`src/rtl/i2c_pkg.sv`:
```
// Shared types for the I2C target: FSM states and bus-level bit constants.
// Imported by i2c_line_filter and i2c_target.
package i2c_pkg;

    typedef enum logic [3:0] {
        ST_IDLE,
        ST_ADDRESS,
        ST_ADDRESS_ACK,
        ST_OFFSET,
        ST_OFFSET_ACK,
        ST_WRITE_DATA,
        ST_WRITE_ACK,
        ST_READ_DATA,
        ST_READ_ACK,
        ST_IGNORE
    } i2c_state_t;

    localparam logic ACK       = 1'b0;
    localparam logic NACK      = 1'b1;
    localparam logic I2C_WRITE = 1'b0;
    localparam logic I2C_READ  = 1'b1;

endpackage

```
`src/rtl/i2c_line_filter.sv`:
```
// One bus line: 2-FF synchronizer, run-length glitch filter, edge pulses.
// The filtered level only changes after FILTER_CYCLES equal samples.
module i2c_line_filter
    import i2c_pkg::*;
#(
    parameter int FILTER_CYCLES = 4
) (
    input  logic clock,
    input  logic reset,
    input  logic line_input,
    output logic level,
    output logic rise,
    output logic fall
);

    logic [1:0] sync;
    logic [3:0] count;
    logic       accept;

    assign accept = (sync[1] != level)
                 && (count == 4'(FILTER_CYCLES - 1));

    // Synchronize, count differing samples, flip level on a full run.
    always_ff @(posedge clock or negedge reset) begin
        if (!reset) begin
            sync  <= 2'b11;
            level <= 1'b1;
            count <= '0;
            rise  <= 1'b0;
            fall  <= 1'b0;
        end else begin
            sync <= {sync[0], line_input};
            rise <= accept & sync[1];
            fall <= accept & ~sync[1];
            if (sync[1] == level) begin
                count <= '0;
            end else if (accept) begin
                level <= sync[1];
                count <= '0;
            end else begin
                count <= count + 4'd1;
            end
        end
    end

endmodule

```
`src/rtl/i2c_target.sv`:
```
// I2C target with 7-bit address and 8-bit auto-incrementing offset port.
// Define I2C_TARGET_STRETCH_EN to hold SCL low after every ACK/NACK bit.
module i2c_target
    import i2c_pkg::*;
#(
    parameter int         CLOCK_FREQUENCY = 200_000_000,
    parameter logic [6:0] ADDRESS         = 7'h54,
    parameter int         FILTER_CYCLES   = 4,
    parameter int         STRETCH_CYCLES  = 16
) (
    input  logic       clock,
    input  logic       reset,
    input  logic       scl_input,
    output logic       scl_output,
    input  logic       sda_input,
    output logic       sda_output,
    output logic       write_valid,
    output logic [7:0] write_offset,
    output logic [7:0] write_data,
    output logic       read_valid,
    output logic [7:0] read_offset,
    input  logic [7:0] read_data,
    output logic       busy
);

    if (FILTER_CYCLES < 1 || FILTER_CYCLES > 15) begin : g_bad_filter
        $error("i2c_target: FILTER_CYCLES must be 1..15");
    end
    if (STRETCH_CYCLES < 2 || STRETCH_CYCLES > CLOCK_FREQUENCY / 100_000) begin : g_bad_stretch
        $error("i2c_target: STRETCH_CYCLES out of range");
    end

    logic scl_level, scl_rise, scl_fall;
    logic sda_level, sda_rise, sda_fall;
    logic start_seen, stop_seen, load_now;

    i2c_state_t state, state_next;
    logic [3:0] bit_cnt, bit_next;
    logic [7:0] shift, shift_next;
    logic [7:0] offset, offset_next;
    logic       rw, rw_next;
    logic [1:0] load_cnt, load_next;
    logic       busy_next, sda_next;
    logic       write_valid_next, read_valid_next;
    logic [7:0] write_offset_next, write_data_next, read_offset_next;
    logic [7:0] byte_in;

    i2c_line_filter #(.FILTER_CYCLES(FILTER_CYCLES)) u_scl (
        .clock(clock), .reset(reset), .line_input(scl_input),
        .level(scl_level), .rise(scl_rise), .fall(scl_fall)
    );

    i2c_line_filter #(.FILTER_CYCLES(FILTER_CYCLES)) u_sda (
        .clock(clock), .reset(reset), .line_input(sda_input),
        .level(sda_level), .rise(sda_rise), .fall(sda_fall)
    );

    assign start_seen = scl_level & sda_fall;
    assign stop_seen  = scl_level & sda_rise;
    assign byte_in    = {shift[6:0], sda_level};

`ifdef I2C_TARGET_STRETCH_EN
    localparam int SW = $clog2(STRETCH_CYCLES + 1);
    logic [SW-1:0] stretch_cnt;
    logic          ack_end;

    assign ack_end = scl_fall && !start_seen && !stop_seen
                  && (state inside {ST_ADDRESS_ACK, ST_OFFSET_ACK,
                                    ST_WRITE_ACK, ST_READ_ACK});

    // Hold SCL low for a fixed run after each acknowledge bit.
    always_ff @(posedge clock or negedge reset) begin
        if (!reset) begin
            stretch_cnt <= '0;
        end else if (ack_end) begin
            stretch_cnt <= SW'(STRETCH_CYCLES);
        end else if (stretch_cnt != '0) begin
            stretch_cnt <= stretch_cnt - SW'(1);
        end
    end

    assign scl_output = (stretch_cnt == '0);
    assign load_now   = (load_cnt != 2'd0) && (stretch_cnt == SW'(1));
`else
    assign scl_output = 1'b1;
    assign load_now   = (load_cnt == 2'd1);
`endif

    // Next-state and output decode; START/STOP override bit handling.
    always_comb begin
        state_next        = state;
        bit_next          = bit_cnt;
        shift_next        = shift;
        offset_next       = offset;
        rw_next           = rw;
        load_next         = load_cnt;
        busy_next         = busy;
        sda_next          = sda_output;
        write_valid_next  = 1'b0;
        write_offset_next = write_offset;
        write_data_next   = write_data;
        read_valid_next   = 1'b0;
        read_offset_next  = read_offset;
        if (stop_seen) begin
            state_next = ST_IDLE;
            sda_next   = NACK;
            busy_next  = 1'b0;
            load_next  = '0;
        end else if (start_seen) begin
            state_next = ST_ADDRESS;
            bit_next   = '0;
            sda_next   = NACK;
            load_next  = '0;
        end else begin
            unique case (state)
                ST_ADDRESS, ST_OFFSET, ST_WRITE_DATA: begin
                    if (scl_rise && bit_cnt != 4'd8) begin
                        shift_next = byte_in;
                        bit_next   = bit_cnt + 4'd1;
                        if (state == ST_WRITE_DATA && bit_cnt == 4'd7) begin
                            write_valid_next  = 1'b1;
                            write_offset_next = offset;
                            write_data_next   = byte_in;
                        end
                    end else if (scl_fall && bit_cnt == 4'd8) begin
                        bit_next = '0;
                        sda_next = ACK;
                        if (state == ST_OFFSET) begin
                            state_next  = ST_OFFSET_ACK;
                            offset_next = shift;
                        end else if (state == ST_WRITE_DATA) begin
                            state_next = ST_WRITE_ACK;
                        end else if (shift[7:1] == ADDRESS) begin
                            state_next = ST_ADDRESS_ACK;
                            rw_next    = shift[0];
                            busy_next  = 1'b1;
                        end else begin
                            state_next = ST_IGNORE;
                            sda_next   = NACK;
                            busy_next  = 1'b0;
                        end
                    end
                end
                ST_ADDRESS_ACK, ST_OFFSET_ACK, ST_WRITE_ACK: begin
                    if (scl_fall) begin
                        sda_next = NACK;
                        bit_next = '0;
                        if (state == ST_WRITE_ACK) begin
                            state_next  = ST_WRITE_DATA;
                            offset_next = offset + 8'd1;
                        end else if (state == ST_OFFSET_ACK) begin
                            state_next = ST_WRITE_DATA;
                        end else if (rw == I2C_READ) begin
                            state_next       = ST_READ_DATA;
                            read_valid_next  = 1'b1;
                            read_offset_next = offset;
                            load_next        = 2'd2;
                        end else begin
                            state_next = ST_OFFSET;
                        end
                    end
                end
                ST_READ_DATA: begin
                    if (load_now) begin
                        shift_next = read_data;
                        sda_next   = read_data[7];
                        load_next  = '0;
                    end else if (load_cnt > 2'd1) begin
                        load_next = load_cnt - 2'd1;
                    end
                    if (scl_rise && bit_cnt != 4'd8) begin
                        bit_next = bit_cnt + 4'd1;
                    end else if (scl_fall && bit_cnt == 4'd8) begin
                        state_next  = ST_READ_ACK;
                        sda_next    = NACK;
                        bit_next    = '0;
                        offset_next = offset + 8'd1;
                    end else if (scl_fall && bit_cnt != 4'd0) begin
                        shift_next = {shift[6:0], 1'b0};
                        sda_next   = shift[6];
                    end
                end
                ST_READ_ACK: begin
                    if (scl_rise) begin
                        shift_next[0] = sda_level;
                    end else if (scl_fall) begin
                        if (shift[0] == ACK) begin
                            state_next       = ST_READ_DATA;
                            read_valid_next  = 1'b1;
                            read_offset_next = offset;
                            load_next        = 2'd2;
                        end else begin
                            state_next = ST_IGNORE;
                            busy_next  = 1'b0;
                        end
                    end
                end
                default: ;
            endcase
        end
    end

    // State and registered outputs.
    always_ff @(posedge clock or negedge reset) begin
        if (!reset) begin
            state        <= ST_IDLE;
            bit_cnt      <= '0;
            shift        <= '0;
            offset       <= '0;
            rw           <= I2C_WRITE;
            load_cnt     <= '0;
            busy         <= 1'b0;
            sda_output   <= 1'b1;
            write_valid  <= 1'b0;
            write_offset <= '0;
            write_data   <= '0;
            read_valid   <= 1'b0;
            read_offset  <= '0;
        end else begin
            state        <= state_next;
            bit_cnt      <= bit_next;
            shift        <= shift_next;
            offset       <= offset_next;
            rw           <= rw_next;
            load_cnt     <= load_next;
            busy         <= busy_next;
            sda_output   <= sda_next;
            write_valid  <= write_valid_next;
            write_offset <= write_offset_next;
            write_data   <= write_data_next;
            read_valid   <= read_valid_next;
            read_offset  <= read_offset_next;
        end
    end

endmodule
```
`config.mk`:
```
export PLATFORM = ihp-sg13g2
export DESIGN_NAME = i2c_target
export DESIGN_NICKNAME = d
export VERILOG_FILES = /design/src/rtl/i2c_pkg.sv /design/src/rtl/i2c_line_filter.sv /design/src/rtl/i2c_target.sv
export SDC_FILE = /design/constraint.sdc
export NUM_CORES = 1
export LEC_CHECK = 0
export ABC_AREA = 1
export BUFFER_PORTS_ARGS = -buffer_cell sg13g2_buf_2
export CORE_MARGIN = 25
export CORE_UTILIZATION = 31
export DETAILED_ROUTE_END_ITERATION = 10
export RECOVER_POWER = 100
export SKIP_LAST_GASP = 1
export SYNTH_ARGS = -nofsm -noshare
export SYNTH_HDL_FRONTEND = slang
export SYNTH_SLANG_ARGS = --single-unit
```
`constraint.sdc`:
```
create_clock -name clock -period 1.9 [get_ports clock]
set_clock_uncertainty 0.15 [all_clocks]
set_input_delay 0.19 -clock clock [delete_from_list [all_inputs] [get_ports clock]]
set_output_delay 0.19 -clock clock [all_outputs]
set_load 0.05 [all_outputs]
```
Yosys cells after proc, flatten, opt, wreduce, memory -nomap -nowiden
Index checks and enable logic that the tools add are counted.
W data, S select, Z words.

storage, ports and cells
  input port bits = 12
  ROM bits = 0
  output and inout port bits = 29
  bits in writable memories = 0
  register bits = 73
  logic and storage cells = 234
  memories = 0
  bits in latches = 0

operators by class
  $add $sub $neg = 5
  $mul = 0
  equality and inequality tests = 56
  reduce and logical (&&, ||, !) cells = 32
  bitwise operators = 15
  $lt $le $gt $ge = 1
  div/mod/pow operators = 0
  multiplexer cells = 101
  shift operators = 0

operator list
  kind                   number
  $mux W8                19
  $mux W4                21
  $ne A4 B4 Y1 const B   10
  $mux W1                37
  $ne A2 B2 Y1 const B   12
  $pmux W8 S3            1
  $mux W2                11
  $eq A4 B3 Y1 const B   5
  $reduce_and A10 Y1     2
  $ne A3 B3 Y1 const B   6
  $reduce_and A9 Y1      2
  $eq A4 B2 Y1 const B   4
  $pmux W4 S4            1
  $pmux W8 S2            1
  $reduce_and A8 Y1      2
  $pmux W7 S2            1
  $add A4 B1 Y4 const B  3
  $reduce_and A4 Y1      3
  $reduce_bool A3 Y1     4
  $reduce_and A5 Y1      2
  $reduce_bool A5 Y1     2
  $mux W3                3
  $not A1 Y1             9
  $add A8 B1 Y8 const B  1
  25 further kinds       48

Longest topological paths before layout
  depth in word-level cells = 9
  mapped depth = 13
  mapped depth without buffers = 11

By module
From an unflattened synthesis, not the netlist that was laid out.

unflattened totals
  cell total of the unflattened synthesis = 470
  area, all modules = 6909.1 sq um

by module, submodules not included
  module                   area each (sq um)  sequential area each (sq um)  times used  cells each
  i2c_target               5610.0             2694.4                        1           403
  i2c_line_filter (u_scl)  660.4              440.9                         1           34
  i2c_line_filter (u_sda)  638.7              440.9                         1           33

Least setup slack after synthesis
OpenSTA, ideal clock, no wires.

  path type = reg-to-reg
  start = reg state[1]
  end = reg state[0]
  required time = 1.632 ns
  arrival time = 0.960 ns
  path slack = 0.672 ns
  stages on the path, launching flop included = 13
  cells stage by stage = dfrbpq_1 > buf_8 > inv_4 > nor2_1 > nand2_2 > nand2_2 > buf_8 > nor2_1 > buf_8 > nand2_1 > a21oi_1 > nand2_1 > nand2_1

between the ends
  longest elaborated chain between the ends = 8
  elaborated cells between the ends (all ways) = 29
  those cells by class = eq/ne (15); mux (10); reduce/logical (4)

ends and longest elaborated chain
  what                    RTL line                              source
  from (decl)             i2c_target.sv:37                      i2c_state_t state, state_next;
  from (signal assigned)  i2c_target.sv:220                     state <= state_next;
  $eq A4 B3 Y1            i2c_target.sv:115, i2c_target.sv:131
  $mux W4                 i2c_target.sv:131                     end else if (state == ST_WRITE_DATA) begin
  $mux W4                 i2c_target.sv:128                     if (state == ST_OFFSET) begin
  $mux W4                 i2c_target.sv:125                     end else if (scl_fall && bit_cnt == 4'd8) begin
  $mux W4                 i2c_target.sv:117                     if (scl_rise && bit_cnt != 4'd8) begin
  $pmux W4 S4             i2c_target.sv:115                     unique case (state)
  $mux W4                 i2c_target.sv:109                     end else if (start_seen) begin
  $mux W4                 i2c_target.sv:104                     if (stop_seen) begin

Several ways; a longest one is shown, not always the timed one. The select of a mux whose other input is x is not followed.
A chain may end at the register's enable or synchronous reset.

Final worst setup path
  start = reg state[0]
  end = reg offset[7]

between the ends
  longest elaborated chain between the ends = 4
  elaborated cells between the ends (all ways) = 19
  those cells by class = eq/ne (14); mux (1); reduce/logical (4)

ends and longest elaborated chain
  what                                                  RTL line                              source
  $eq A4 B3 Y1, or another cell as far along            i2c_target.sv:115, i2c_target.sv:148
  $reduce_or A3 Y1                                      i2c_target.sv:115
  $ne A2 B2 Y1 (no line), or another cell as far along  n/a
  $reduce_and A10 Y1 (no line)                          n/a
  to (signal assigned)                                  i2c_target.sv:223                     offset <= offset_next;
  to (decl)                                             i2c_target.sv:40                      logic [7:0] offset, offset_next;

Several ways; a longest one is shown, not always the timed one.

==> results.sh <==
export IMPL_postLayoutCellArea_mm2=0.00830
export IMPL_ys_warn_count=1
export IMPL_finalHoldViolations=0
export IMPL_critPathLaunchType="register"
export IMPL_critical_path_arrival_ns=1.73
export IMPL_ant_nets=0
export IMPL_cts_setup_buffers=0
export IMPL_hold_path_class="register to register"
export IMPL_cap_violations=0
export IMPL_die_x_um=203
export IMPL_drcViolationCount=0
export IMPL_cts_clk_slew_worst_paths_ns=0.03
export IMPL_r2r_end="offset[7]"
export IMPL_via_per_inst=5.84
export IMPL_rsz0062_at_grt="no"
export IMPL_violations="fanout limit"
export IMPL_wl_metal3_um=6480
export IMPL_placement_rows=40
export IMPL_path_max_fanout=8
export IMPL_tapCellCount=0
export IMPL_syn_area_per_cell_um2=14.2
export IMPL_cts_resized=0
export IMPL_num_vias=3414
export IMPL_yosys_cell_types_count=28
export IMPL_min_period_over_period=0.898
export IMPL_combPwrFrac=0.226
export IMPL_grtUsageTotal=0.0461
export IMPL_cts_root_buffer="buf_8"
export IMPL_gr_usage_metal4=0.000422
export IMPL_grt_pass1_vias=3543
export IMPL_port_buffers=39
export IMPL_peakVddDrop_mv=5.97
export IMPL_critical_path_class="register to register"
export IMPL_min_to="u_sda.sync[1]"
export IMPL_grt_pass1_wl_um=22200
export IMPL_drive_gt1_frac=0.0906
export IMPL_reg2reg_depth=9
export IMPL_p_clk_frac=0.305
export IMPL_yosysTopAreaCellShare=0.495
export IMPL_switchingPower_w=0.00162
export IMPL_dp_hpwl_um=10800
export IMPL_dieArea_mm2=0.0411
export IMPL_grt_overflow_total=0
export IMPL_diodes=0
export IMPL_drt_metal2_wl_um=6780
export IMPL_cts_htree_levels=4
export IMPL_busiest_layer="Metal2"
export IMPL_leakage_nw=961
export IMPL_power_frac_seq=0.469
export IMPL_outcome="complete, but fails checks"
export IMPL_start_util=0.314
export IMPL_clk_latency_ns=0.30
export IMPL_ys_seq_area_frac=0.495
export IMPL_synthCells=508
export IMPL_tightest_slew_ns=0.305
export IMPL_fin_crit_ns=1.71
export IMPL_placed_cell_area_mm2=0.00755
export IMPL_metal4_length_um=285
export IMPL_gr_usage_metal3=0.0800
export IMPL_critPathCaptureType="register"
export IMPL_worstPathRequired_ns=1.93
export IMPL_first_pass_iters=4
export IMPL_switching_share=0.276
export IMPL_wl_per_cell_um=23.1
export IMPL_clockBufferDepth=2
export IMPL_cts_hold_buffers=3
export IMPL_gp_congestion=0.535
export IMPL_hold_depth=0
export IMPL_cts_made_buffers=17
export IMPL_coreArea_mm2=0.0230
export IMPL_drt_iter0_markers=150
export IMPL_antenna_found_initial=0
export IMPL_nets=592
export IMPL_use_metal2=0.107
export IMPL_synth_area_leaders="dfrbpq_1, nand2_1, nand3_1"
export IMPL_fmax_mhz=586
export IMPL_wl_um=13500
export IMPL_pin_count=41
export IMPL_fillers=1495
export IMPL_syn_num_nets=520
export IMPL_synthToLayoutAreaGrowth_pct=14.8
export IMPL_setup_viol=0
export IMPL_drv_slew=0
export IMPL_fin_setup_tns_ns=0
export IMPL_cts_sinks=73
export IMPL_cts_tree="built"
export IMPL_hold_ws_ns=0.0441
export IMPL_regToRegSetupSlack_ns=0.19
export IMPL_p_per_area_mw_per_mm2=706
export IMPL_yosysTopAreaCell="dfrbpq_1"
export IMPL_grt_max_degree=17
export IMPL_p_int_w=0.00424
export IMPL_syn_area_mm2=0.00723
export IMPL_drv_fanout=1
export IMPL_die_h_um=203
export IMPL_totalPowerFinal_w=0.00586
export IMPL_r2r_start="state[0]"
export IMPL_hp_start="u_sda.sync[0]"
export IMPL_synth_seq_cells=73
export IMPL_max_slew_margin_rel=0.879
==> cell families after synthesis <==
kind of cell           Yosys count  synth area share
flip-flops                      73             0.495
AND/OR/NAND/NOR                297             0.336
XOR/XNOR                         6            0.0120
multiplexers                     3           0.00753
other                            1           0.00100
buffers and inverters           69            0.0753
AO/OA/AOI/OAI                   59            0.0740
==> power groups by stage <==
stage          Sequential, W  Combinational, W  Clock [W]
2_1_floorplan        0.00275           0.00105          0
3_3_place_gp         0.00276           0.00132          0
3_5_place_dp         0.00277           0.00134          0
4_1_cts              0.00275           0.00135    0.00182
5_1_grt              0.00278           0.00150    0.00189
6_report             0.00275           0.00132    0.00179
==> cell usage after synthesis <==
cell type  instances
a21oi_1           27
and2_1             2
buf_1              4
buf_2              6
buf_4              3
buf_8              5
dfrbpq_1          73
inv_1             45
inv_2              3
inv_4              3
mux2_1             3
nand2_1          150
nand2_2           15
nand2b_1           3
nand3_1           42
nand3b_1           1
nand4_1            1
nor2_1            44
nor2_2             8
nor2b_1           13
nor2b_2            1
nor3_1            11
nor3_2             4
nor4_1             2
o21ai_1           32
tiehi              1
xnor2_1            3
xor2_1             3
==> state kept, by name, summed over array words and instances, names as in the netlist, 2 cells and up <==
name          count
u_sda.count       4
shift             8
bit_cnt           4
read_offset       8
offset            8
load_cnt          2
u_scl.count       4
u_scl.sync        2
u_sda.sync        2
write_offset      8
state             4
write_data        8
==> critical path, stage by stage (launching register included) <==
cell      delay (ns)
dfrbpq_1        0.23
nor2_1          0.18
nand2_2         0.12
nand2_1         0.16
nand2_2         0.07
nand2_2         0.07
nand3_1         0.29
buf_1           0.19
nor2_1          0.09
a21oi_1         0.04
==> metrics by stage <==
stage / utilization / cells / setup slack [ns]
after global routing: 0.361 / 585 / 0.0579
after global placement: 0.328 / 558 / 0.350
after detailed placement: 0.328 / 558 / 0.318
after floorplan: - / 508 / 0.672
after CTS: 0.365 / 585 / 0.306
final: 0.361 / 585 / 0.194
==> cells in the final DEF, fill, tap and decap left out, types with 11 or more instances in the layout <==
cell type  instances
nand2_1          154
dfrbpq_1          73
buf_1             58
inv_1             52
nor2_1            47
nand3_1           42
o21ai_1           32
a21oi_1           27
buf_16            16
nor2b_1           13
nor3_1            12
nand2_2           11
==> layout make-up <==
cell class | count | area (um2) | share of cell area
Timing Repair Buffer | 71 | 561 | 0.0675
Sequential cell | 73 | 3580 | 0.431
Inverter | 51 | 299 | 0.0361
Clock buffer | 17 | 749 | 0.0903
Clock inverter | 7 | 38.1 | 0.00459
Multi-Input combinational cell | 365 | 3070 | 0.370
Tie cell | 1 | 7.26 | 0.000874
==> per-layer routing <==
layer,vias up,part of all wire
Metal5,-,0
Metal4,0,0.021
Metal3,58,0.48
Metal2,1541,0.50
Metal1,1815,-
==> how the worst max path moves through the flow <==
stage	slack [ns]	from	to	cells past startpoint
2_1_floorplan	0.67	state[1]	state[0]	12
3_3_place_gp	0.35	u_scl.level	offset[7]	10
3_5_place_dp	0.32	state[1]	offset[7]	10
4_1_cts	0.31	u_scl.level	offset[7]	10
5_1_grt	0.06	state[0]	offset[6]	9
6_report	0.19	state[0]	offset[7]	9
(Power assumes the default switching activity.)
